File: src/rtl/imem_loader_pkg.sv
// Shared definitions for the instruction-memory loader: FSM encoding, frame
// constants and small helpers used by the loader and its idle timer.
package imem_loader_pkg;

    typedef enum logic [2:0] {
        ST_IDLE   = 3'd0,
        ST_CNT_LO = 3'd1,
        ST_CNT_HI = 3'd2,
        ST_DATA   = 3'd3,
        ST_CHK    = 3'd4,
        ST_DONE   = 3'd5,
        ST_ERR    = 3'd6
    } state_t;

    localparam logic [7:0] SYNC_BYTE_DEFAULT = 8'hA5;
    localparam int         BYTES_PER_WORD    = 4;
    localparam logic [1:0] LAST_LANE         = 2'd3;

    // Counter must hold limit-1; never narrower than one bit.
    function automatic int timer_width(input int limit);
        return (limit > 1) ? $clog2(limit) : 1;
    endfunction

    function automatic logic is_busy(input state_t s);
        return (s inside {ST_CNT_LO, ST_CNT_HI, ST_DATA, ST_CHK});
    endfunction

endpackage

File: src/rtl/imem_loader_idle_timer.sv
// Idle-gap timer: counts cycles while running without a clear and flags
// expiry once LIMIT-1 idle cycles have been counted.
module imem_loader_idle_timer
    import imem_loader_pkg::*;
#(
    parameter int LIMIT = 1_000_000
) (
    input  logic clk,
    input  logic rst,
    input  logic i_run,
    input  logic i_clear,
    output logic o_expire
);

    localparam int             W    = timer_width(LIMIT);
    localparam logic [W-1:0]   LAST = W'(LIMIT - 1);

    logic [W-1:0] r_count;

    // Saturates at LAST so a lingering run cycle after expiry cannot wrap.
    always_ff @(posedge clk or negedge rst) begin
        if (!rst) begin
            r_count <= '0;
        end else if (!i_run || i_clear) begin
            r_count <= '0;
        end else if (r_count != LAST) begin
            r_count <= r_count + 1'b1;
        end
    end

    assign o_expire = i_run && (r_count == LAST);

endmodule

File: src/rtl/imem_loader.sv
// Instruction-RAM write side: parses SYNC/count/data/checksum frames from the
// UART byte stream and emits one little-endian 32-bit word write per 4 bytes.
module imem_loader
    import imem_loader_pkg::*;
#(
    parameter int         ADDR_W      = 14,
    parameter int         TIMEOUT_CYC = 1_000_000,
    parameter logic [7:0] SYNC_BYTE   = SYNC_BYTE_DEFAULT
) (
    input  logic              clk,
    input  logic              rst,
    input  logic              i_load_en,
    input  logic              i_rx_valid,
    input  logic [7:0]        i_rx_data,
    output logic              o_wr_en,
    output logic [ADDR_W-1:0] o_wr_addr,
    output logic [31:0]       o_wr_data,
    output logic              o_busy,
    output logic              o_done,
    output logic              o_err,
    output logic [15:0]       o_words_loaded
);

    localparam logic [31:0] MAX_WORDS = 32'd1 << ADDR_W;

    state_t            r_state;
    logic              r_wr_en;
    logic [ADDR_W-1:0] r_wr_addr;
    logic [31:0]       r_wr_data;
    logic              r_busy;
    logic              r_done;
    logic              r_err;
    logic [15:0]       r_word_cnt;
    logic [15:0]       r_n;
    logic [7:0]        r_n_lo;
    logic [7:0]        r_chk;
    logic [1:0]        r_byte_idx;
    logic [31:0]       r_word;

    logic [15:0]       w_count;
    logic              w_count_bad;
    logic [31:0]       w_word_next;
    logic              w_expire;

    assign w_count     = {i_rx_data, r_n_lo};
    assign w_count_bad = (w_count == 16'd0) || (32'(w_count) > MAX_WORDS);

    // Incoming byte lands in lane r_byte_idx; other lanes keep earlier bytes.
    generate
        for (genvar gi = 0; gi < BYTES_PER_WORD; gi++) begin : g_lane
            assign w_word_next[gi*8 +: 8] = (r_byte_idx == 2'(gi)) ? i_rx_data
                                                                   : r_word[gi*8 +: 8];
        end
    endgenerate

    imem_loader_idle_timer #(
        .LIMIT    (TIMEOUT_CYC)
    ) u_idle_timer (
        .clk      (clk),
        .rst      (rst),
        .i_run    (r_busy),
        .i_clear  (i_rx_valid),
        .o_expire (w_expire)
    );

    always_ff @(posedge clk or negedge rst) begin
        if (!rst) begin
            r_state    <= ST_IDLE;
            r_wr_en    <= 1'b0;
            r_wr_addr  <= '0;
            r_wr_data  <= '0;
            r_busy     <= 1'b0;
            r_done     <= 1'b0;
            r_err      <= 1'b0;
            r_word_cnt <= '0;
            r_n        <= '0;
            r_n_lo     <= '0;
            r_chk      <= '0;
            r_byte_idx <= '0;
            r_word     <= '0;
        end else begin
            r_wr_en <= 1'b0;
            if (!i_load_en) begin
                // Abort: words already written stay in RAM, partial word is dropped.
                r_state    <= ST_IDLE;
                r_busy     <= 1'b0;
                r_done     <= 1'b0;
                r_err      <= 1'b0;
                r_byte_idx <= '0;
            end else if (is_busy(r_state) && !i_rx_valid) begin
                if (w_expire) begin
                    r_state <= ST_ERR;
                    r_busy  <= 1'b0;
                    r_err   <= 1'b1;
                end
            end else begin
                case (r_state)
                    ST_IDLE: begin
                        if (i_rx_valid && (i_rx_data == SYNC_BYTE)) begin
                            r_state    <= ST_CNT_LO;
                            r_busy     <= 1'b1;
                            r_word_cnt <= '0;
                            r_chk      <= '0;
                        end
                    end
                    ST_CNT_LO: begin
                        r_n_lo  <= i_rx_data;
                        r_state <= ST_CNT_HI;
                    end
                    ST_CNT_HI: begin
                        if (w_count_bad) begin
                            r_state <= ST_ERR;
                            r_busy  <= 1'b0;
                            r_err   <= 1'b1;
                        end else begin
                            r_n        <= w_count;
                            r_byte_idx <= '0;
                            r_word_cnt <= '0;
                            r_state    <= ST_DATA;
                        end
                    end
                    ST_DATA: begin
                        r_word     <= w_word_next;
                        r_chk      <= r_chk ^ i_rx_data;
                        r_byte_idx <= r_byte_idx + 2'd1;
                        if (r_byte_idx == LAST_LANE) begin
                            r_wr_en    <= 1'b1;
                            r_wr_addr  <= r_word_cnt[ADDR_W-1:0];
                            r_wr_data  <= w_word_next;
                            r_word_cnt <= r_word_cnt + 16'd1;
                            if (r_word_cnt == r_n - 16'd1) begin
                                r_state <= ST_CHK;
                            end
                        end
                    end
                    ST_CHK: begin
                        r_busy <= 1'b0;
                        if (i_rx_data == r_chk) begin
                            r_state <= ST_DONE;
                            r_done  <= 1'b1;
                        end else begin
                            r_state <= ST_ERR;
                            r_err   <= 1'b1;
                        end
                    end
                    default: begin
                        // DONE and ERR hold until load_en drops.
                    end
                endcase
            end
        end
    end

    assign o_wr_en        = r_wr_en;
    assign o_wr_addr      = r_wr_addr;
    assign o_wr_data      = r_wr_data;
    assign o_busy         = r_busy;
    assign o_done         = r_done;
    assign o_err          = r_err;
    assign o_words_loaded = r_word_cnt;

endmodule

File: config.mk
export PLATFORM = asap7
export DESIGN_NAME = imem_loader
export DESIGN_NICKNAME = d
export VERILOG_FILES = /design/src/rtl/imem_loader_pkg.sv /design/src/rtl/imem_loader_idle_timer.sv /design/src/rtl/imem_loader.sv
export SDC_FILE = /design/constraint.sdc
export NUM_CORES = 1
export LEC_CHECK = 0
export ABC_AREA = 1
export ABC_CLOCK_PERIOD_IN_PS = 360
export BUFFER_PORTS_ARGS = -buffer_cell BUFx2_ASAP7_75t_R
export CORE_ASPECT_RATIO = 1.25
export CORE_MARGIN = 1.2
export CORE_UTILIZATION = 55
export CORNER = TC
export DETAILED_ROUTE_END_ITERATION = 7
export PLACE_DENSITY = 0.77
export REMOVE_ABC_BUFFERS = 1
export SLEW_MARGIN = 20
export SYNTH_ARGS = -nofsm -noshare
export SYNTH_HDL_FRONTEND = slang
export SYNTH_SLANG_ARGS = --single-unit
File: constraint.sdc
# times in ps, capacitances in fF
create_clock -name clk -period 360 [get_ports clk]
set_clock_uncertainty 10 [all_clocks]
set_input_delay 54 -clock clk [delete_from_list [all_inputs] [get_ports clk]]
set_output_delay 54 -clock clk [all_outputs]
set_load 1 [all_outputs]
==> flow_summary.toml, run 1 <==
[timing]
period_needed_ps = 359
setup-tns-final_ps = 0
finalSetupViolations = 0
finalCritPeriodShare_pct = 99.6
hold_viol_final = 0
drv_slew = 0
max_slew_margin_pct = 49.8
max_freq_mhz = 2790
fin_ws_ps = 1.36
tightest_slew_ps = 161

[grt]
grt_overflow = 0
grt_start_max_net_pins = 66
grt_pass1_vias = 7802
gr-usage-all-layers_pct = 9.36
grt_pass1_wl_um = 3740

[worst_setup_path]
critPathMaxFanout = 65
arrival_ps = 414
worstPathRequired_ps = 415
critPathCaptureType = "flop"
start_kind = "flop"
criticalPathCategory = "reg -> reg"

[route]
ant_nets = 0
post_drt_wl_per_cell_um = 1.75
firstDrtPassIters = 4
drc_errors = 0
wl_m2_um = 844
drtIter0Drc = 167
m4WireLength_um = 206
vias = 8432
avgViaCountPerCell = 6.37
wl_m3_um = 1220
totalWireLength_um = 2310

[clock_tree]
root_buffer = "BUFx4"
htreeDepth = 4
cts_tree = "done"
insertion_delay_ps = 87
clk_pin_slew_worst_paths_ps = 17
cts_sinks = 147
cts-buffers-inserted = 17
clockBufferDepth = 2

[logic_synthesis]
ys_seq_area_share_pct = 44.5
synth.avg_cell_area_sq_um = 0.137
netlist.area_leader.share_pct = 44.5
ys_async_sr_fraction_pct = 100
syn_inst = 915
ys_warn_count = 1
synth_top_area_cell = "DFFASRHQNx1"
synth_cell_types = 31
ys_seq_elements = 147
synthesis.area_sq_um = 125
synth_area_leaders = "DFFASRHQNx1 (44%), NOR2x1 (11%), AO21x1 (7.1%), NAND2x1 (6.9%), XOR2x2 (4.5%)"
synth_flop_cell = "DFFASRHQNx1"

[floorplanning]
die_w_um = 15.9
ioPinCount = 78
initial_core_util_pct = 56.6
num_rows = 61
fp.dieArea_sq_um = 306
die_y_um = 19.3
coreArea_sq_um = 221

[placed_design]
placed_area_sq_um = 143
pre_cts_slack_ps = 3.89
port_buffers = 77
gp_congestion = 0.559
hpwl_um = 1680

[outcome]
status = "complete, no violations"

[finish]
fin_area_sq_um = 151
num_antenna_cells = 0
drive_gt1_share_pct = 24.9
syn2layout_area_growth_pct = 20.3
fillers = 1221
nets = 1200

[pwr]
p_per_area_mw_per_mm2 = 14900
finalPower_mw = 2.24
p_leak_nw = 113
peakVddDrop_mv = 5.83

[min_path]
hold_class = "in -> async"

[run]
maxCapViolations = 0
==> state kept, by name (all words and copies together) (netlist names) <==
signal                flops
o_done                    1
o_wr_addr                14
o_wr_data                32
o_err                     1
o_busy                    1
o_words_loaded           16
r_chk                     8
r_byte_idx                2
r_state                   3
r_n                      16
r_word                   24
o_wr_en                   1
r_n_lo                    8
u_idle_timer.r_count     20
==> synthesized netlist by cell type, types with 2 or more instances <==
cell type / count
OR5x1: 3
AND3x1: 21
NOR3x1: 6
NAND3x1: 14
BUFx6f: 3
INVx2: 5
NAND2x2: 5
OA21x2: 35
AOI21x1: 14
BUFx2: 28
NAND2x1: 99
INVx1: 119
XNOR2x2: 8
OR3x1: 24
NOR2x2: 4
AND4x1: 8
OR2x2: 2
AO21x1: 102
XOR2x2: 35
AND2x2: 12
BUFx3: 11
NOR2x1: 153
OAI21x1: 47
OR4x1: 4
DFFASRHQNx1: 147
==> path summary, 6_finish.rpt <==
check	end	slack, ps	cells after the start	from
max	o_wr_addr[0]$_DFFE_PN0P_	1	8	r_state[2]$_DFFE_PN0P_
min	r_chk[4]$_DFFE_PN0P_	3	3	rst
max reg2reg	o_wr_addr[0]$_DFFE_PN0P_	1	8	r_state[2]$_DFFE_PN0P_
min reg2reg	r_chk[7]$_DFFE_PN0P_	48	1	r_chk[7]$_DFFE_PN0P_
max in group asynchronous	u_idle_timer.r_count[11]$_DFFE_PN0P_	242	4	rst
min in group clk	r_n_lo[3]$_DFFE_PN0P_	5	3	i_rx_data[3]
==> layer usage <==
metal	track usage [%]	vias up	share of wire, %
M5	2.06	0	1.8
M2	21.4	4695	37
M6	0	0	0
M4	2.46	52	8.9
M1	-	3289	-
M3	19.8	396	53
M7	0	-	0
==> worst max-delay path: stages (launching register included) <==
cell,delay (ps)
DFFASRHQNx1,63
INVx2,15
BUFx6f,23
NOR3x1,21
BUFx6f,23
AND3x1,30
AND2x2,31
BUFx12f,26
OA21x2,47
==> kinds of logic (layout without fill, tap and decap cells) <==
family	count (synthesis)	after routing	share of synthesized area, %
AO/OA/AOI/OAI	201	201	16.0
other	1	147	0.0349
AND/OR/NAND/NOR	355	355	26.6
buffers and inverters	168	308	7.41
XOR/XNOR	43	43	5.50
flip-flops	147	147	44.5
==> cell type report <==
cell class                 instances  area [sq um]  area share [%]
clock buffer                      21          4.02            2.67
inverter                         125          5.63            3.73
tap                              122          3.56            2.36
multi-input combinational        599          60.6            40.2
clock inverter                    11          1.74            1.15
tie                              147          6.43            4.27
sequential                       147          55.7            37.0
timing repair buffer             151          13.0            8.65
==> layout by cell type, fill, tap and decap left out, types with 2 or more instances in the layout <==
| cell | synthesis | routed |
|---|---|---|
| AND4x1 | 8 | 7 |
| INVx3 | 0 | 3 |
| OAI21x1 | 47 | 47 |
| OR5x1 | 3 | 3 |
| NAND2x1 | 99 | 96 |
| INVx6 | 0 | 2 |
| CKINVDCx5p33 | 0 | 2 |
| BUFx2 | 28 | 82 |
| XNOR2x2 | 8 | 8 |
| NAND2x2 | 5 | 8 |
| INVx5 | 0 | 2 |
| BUFx3 | 11 | 56 |
| XOR2x2 | 35 | 35 |
| NOR2x1 | 153 | 151 |
| NOR3x1 | 6 | 6 |
| AND3x1 | 21 | 21 |
| AND2x2 | 12 | 12 |
| TIEHIx1 | 1 | 147 |
| INVx4 | 1 | 2 |
| OA21x2 | 35 | 35 |
| NAND3x1 | 14 | 14 |
| INVx2 | 5 | 8 |
| AOI21x1 | 14 | 14 |
| DFFASRHQNx1 | 147 | 147 |
| BUFx6f | 3 | 10 |
| BUFx4 | 0 | 2 |
| OR4x1 | 4 | 4 |
| INVx1 | 119 | 116 |
| OR2x2 | 2 | 2 |
| BUFx10 | 0 | 20 |
| OR3x1 | 24 | 24 |
| AO21x1 | 102 | 102 |
| NOR2x2 | 4 | 6 |
==> report_power, final <==
group          internal (mW)  switching, mW  leakage, nW  total, mW
sequential             0.608          0.131         25.7      0.739
clock                  0.247          0.212         7.31      0.459
combinational          0.509          0.535         79.7       1.04
total                   1.36          0.878          113       2.24
==> stage by stage <==
| stage | utilization (%) | hold WS (ps) | std cells |
|---|---|---|---|
| global placement | 64.4 | 47.8 | 1270 |
| detailed placement | 64.4 | 48.7 | 1270 |
| global route | 68.0 | 0.964 | 1323 |
| CTS | 67.2 | 2.08 | 1307 |
| finish | 68.0 | 3.46 | 1323 |
| floorplan | - | 22.8 | 1018 |
==> timing repair <==
action / in CTS / in global routing
hold buffers: 5 / 0
endpoints found under the setup margin: 0 / 27
resized for setup: 0 / 12
endpoints found under the hold margin: 51 / 0
setup buffers: 0 / 16
(Power assumes the default switching activity.)
==> run 2, diff against run 1 <==
==> constraint.sdc (replaced) <==
# times in ps, capacitances in fF
create_clock -name clk -period 360 [get_ports clk]
set_clock_uncertainty 10 [all_clocks]
set_input_delay 36 -clock clk [delete_from_list [all_inputs] [get_ports clk]]
set_output_delay 36 -clock clk [all_outputs]
set_load 1 [all_outputs]
==> flow_summary.toml, run 2 (synthesis gave the netlist of run 1 again) <==
[worst_setup_path]
critical_path.cell_chain = "BUFx6f, NAND3x1, NAND2x2, OAI21x1, NAND2x2, OR5x1, NOR2x2, BUFx6f, NAND2x1, OAI21x1"
criticalPathCategory = "reg -> reg"
critPathMaxFanout = 15
arrival_ps = 403
critPathSlowestCell = "DFFASRHQNx1"
start_kind = "flop"
critPathCaptureType = "flop"
cp_slowest_stage_delay_ps = 61
worst_path_dominant_cell_family = "simple AND/OR/NAND/NOR gates"
worstPathRequired_ps = 412
critical_path_buf_inv_count = 2

[floorplanning]
ioPinCount = 78
die_y_um = 19.3
coreArea_sq_um = 221
initial_core_util_pct = 56.6
die_w_um = 15.9
num_rows = 61
fp.dieArea_sq_um = 306

[pwr]
p_comb_share_pct = 46.6
peakVddDrop_mv = 5.07
p_per_area_mw_per_mm2 = 14900
p_leak_nw = 114
internal_power_mw = 1.38
switching_share_pct = 38.7
p_sw_mw = 0.872
power_frac_seq_pct = 32.8
power_frac_clock_pct = 20.6

[timing]
period_needed_ps = 351
finalSetupViolations = 0
tightest_slew_ps = 151
setup-tns-final_ps = 0
drv_slew = 0
rsz0062_at_grt = "true"
finalCritPeriodShare_pct = 97.5
hold_viol_final = 0
max_slew_margin_pct = 52.8
max_freq_mhz = 2850

[finish]
final_cells = 1337
largest_reg_flops = 32
num_antenna_cells = 0
final_common_cell = "NOR2x1"
drive_gt1_share_pct = 25.8
syn2layout_area_growth_pct = 20.9
final_cell_mix = "NOR2x1 (152), DFFASRHQNx1 (147), TIEHIx1 (147)"
nets = 1215

[route]
drc_errors = 0
totalWireLength_um = 2340
drtIter0Drc = 282
post_drt_wl_per_cell_um = 1.75
ant_nets = 0
vias = 8585
avgViaCountPerCell = 6.42
firstDrtPassIters = 4

[run]
maxCapViolations = 0

[outcome]
status = "complete, no violations"

[clock_tree]
cts_sinks = 147
htreeDepth = 4
cts-buffers-inserted = 17
clk_pin_slew_worst_paths_ps = 15
clockBufferDepth = 2
cts_tree = "done"
insertion_delay_ps = 86
root_buffer = "BUFx4"

[placed_design]
port_buffers = 77
place_inst = 1270
gp_congestion = 0.570
hpwl_um = 1710

[grt]
gr-usage-all-layers_pct = 9.51
grt_overflow = 0
grt_start_max_net_pins = 55
grt_pass1_wl_um = 3790
grt_pass1_vias = 7853

[min_path]
hold_class = "in -> reg"
==> run 2: cell count changes in the layout (fill, tap and decap cells not counted), sizes merged <==
cell / previous run / this run
CKINVDC: 3 / 0
BUF: 172 / 189
==> run 2: tightest hold or removal path: cells and delay by family <==
kind	cells	cell delay [ps]
AND/OR/NAND/NOR	1	9
AO/OA/AOI/OAI	1	16
buffers and inverters	3	51
==> run 2: path summary, 6_finish.rpt <==
path                                              from                             to  cells after the start  slack (ps)
worst max register to register  r_state[0]$_DFFE_PN0P_  o_words_loaded[4]$_DFFE_PN0P_                     10           9
worst min register to register       o_err$_DFFE_PN0P_              o_err$_DFFE_PN0P_                      1          48
worst max-delay path            r_state[0]$_DFFE_PN0P_  o_words_loaded[4]$_DFFE_PN0P_                     10           9
worst min-delay path                      i_rx_data[4]      o_wr_data[28]$_DFFE_PN0P_                      5           5
min in group asynchronous                          rst      o_wr_data[13]$_DFFE_PN0P_                      5          13
max in group asynchronous                          rst       o_wr_addr[1]$_DFFE_PN0P_                      7         223
==> run 2: metal layers <==
| layer | track usage [%] | wire [um] | vias up |
|---|---|---|---|
| M1 | - | - | 3317 |
| M2 | 21.9 | 860 | 4782 |
| M3 | 20.1 | 1230 | 427 |
| M4 | 2.22 | 199 | 59 |
| M5 | 2.14 | 45 | 0 |
| M6 | 0 | 0 | 0 |
| M7 | 0 | 0 | - |
==> run 2: repair_timing <==
item	4_1_cts	5_1_grt
hold endpoints to repair	90	0
pin swaps	1	18
setup endpoints to repair	66	30
resized for setup	1	14
setup buffers	4	13
hold buffers	17	0
==> run 2: metrics by stage <==
| step | utilization [%] | total power [mW] | setup WS [ps] | hold slack [ps] | cell area [sq um] |
|---|---|---|---|---|---|
| finish | 68.4 | 2.25 | 8.97 | 5.06 | 151 |
| global route | 68.4 | 2.33 | -1.07 | 1.89 | 151 |
| CTS | 67.3 | 2.23 | 1.38 | 0.869 | 149 |
| detailed placement | 64.2 | 1.74 | -20.1 | 49.0 | 142 |
| global placement | 64.2 | 1.73 | -13.8 | 47.7 | 142 |
| floorplan | - | 1.54 | -303 | 4.84 | 128 |
==> run 2: cell type report <==
class | count | area (sq um)
multi-input cells | 599 | 60.7
clock buffers | 23 | 4.40
clock inverters | 8 | 0.802
inverters | 125 | 5.63
tie cells | 147 | 6.43
repair buffers | 166 | 14.2
fillers | 1161 | 70.0
well taps | 122 | 3.56
flip-flops and latches | 147 | 55.7
==> run 2: power groups by stage <==
stage / Sequential [mW] / Combinational [mW] / Clock [mW]
2_1_floorplan: 0.762 / 0.774 / 0
6_report: 0.738 / 1.05 / 0.463
5_1_grt: 0.746 / 1.10 / 0.482
3_3_place_gp: 0.752 / 0.980 / 0
4_1_cts: 0.741 / 1.02 / 0.467
3_5_place_dp: 0.755 / 0.990 / 0
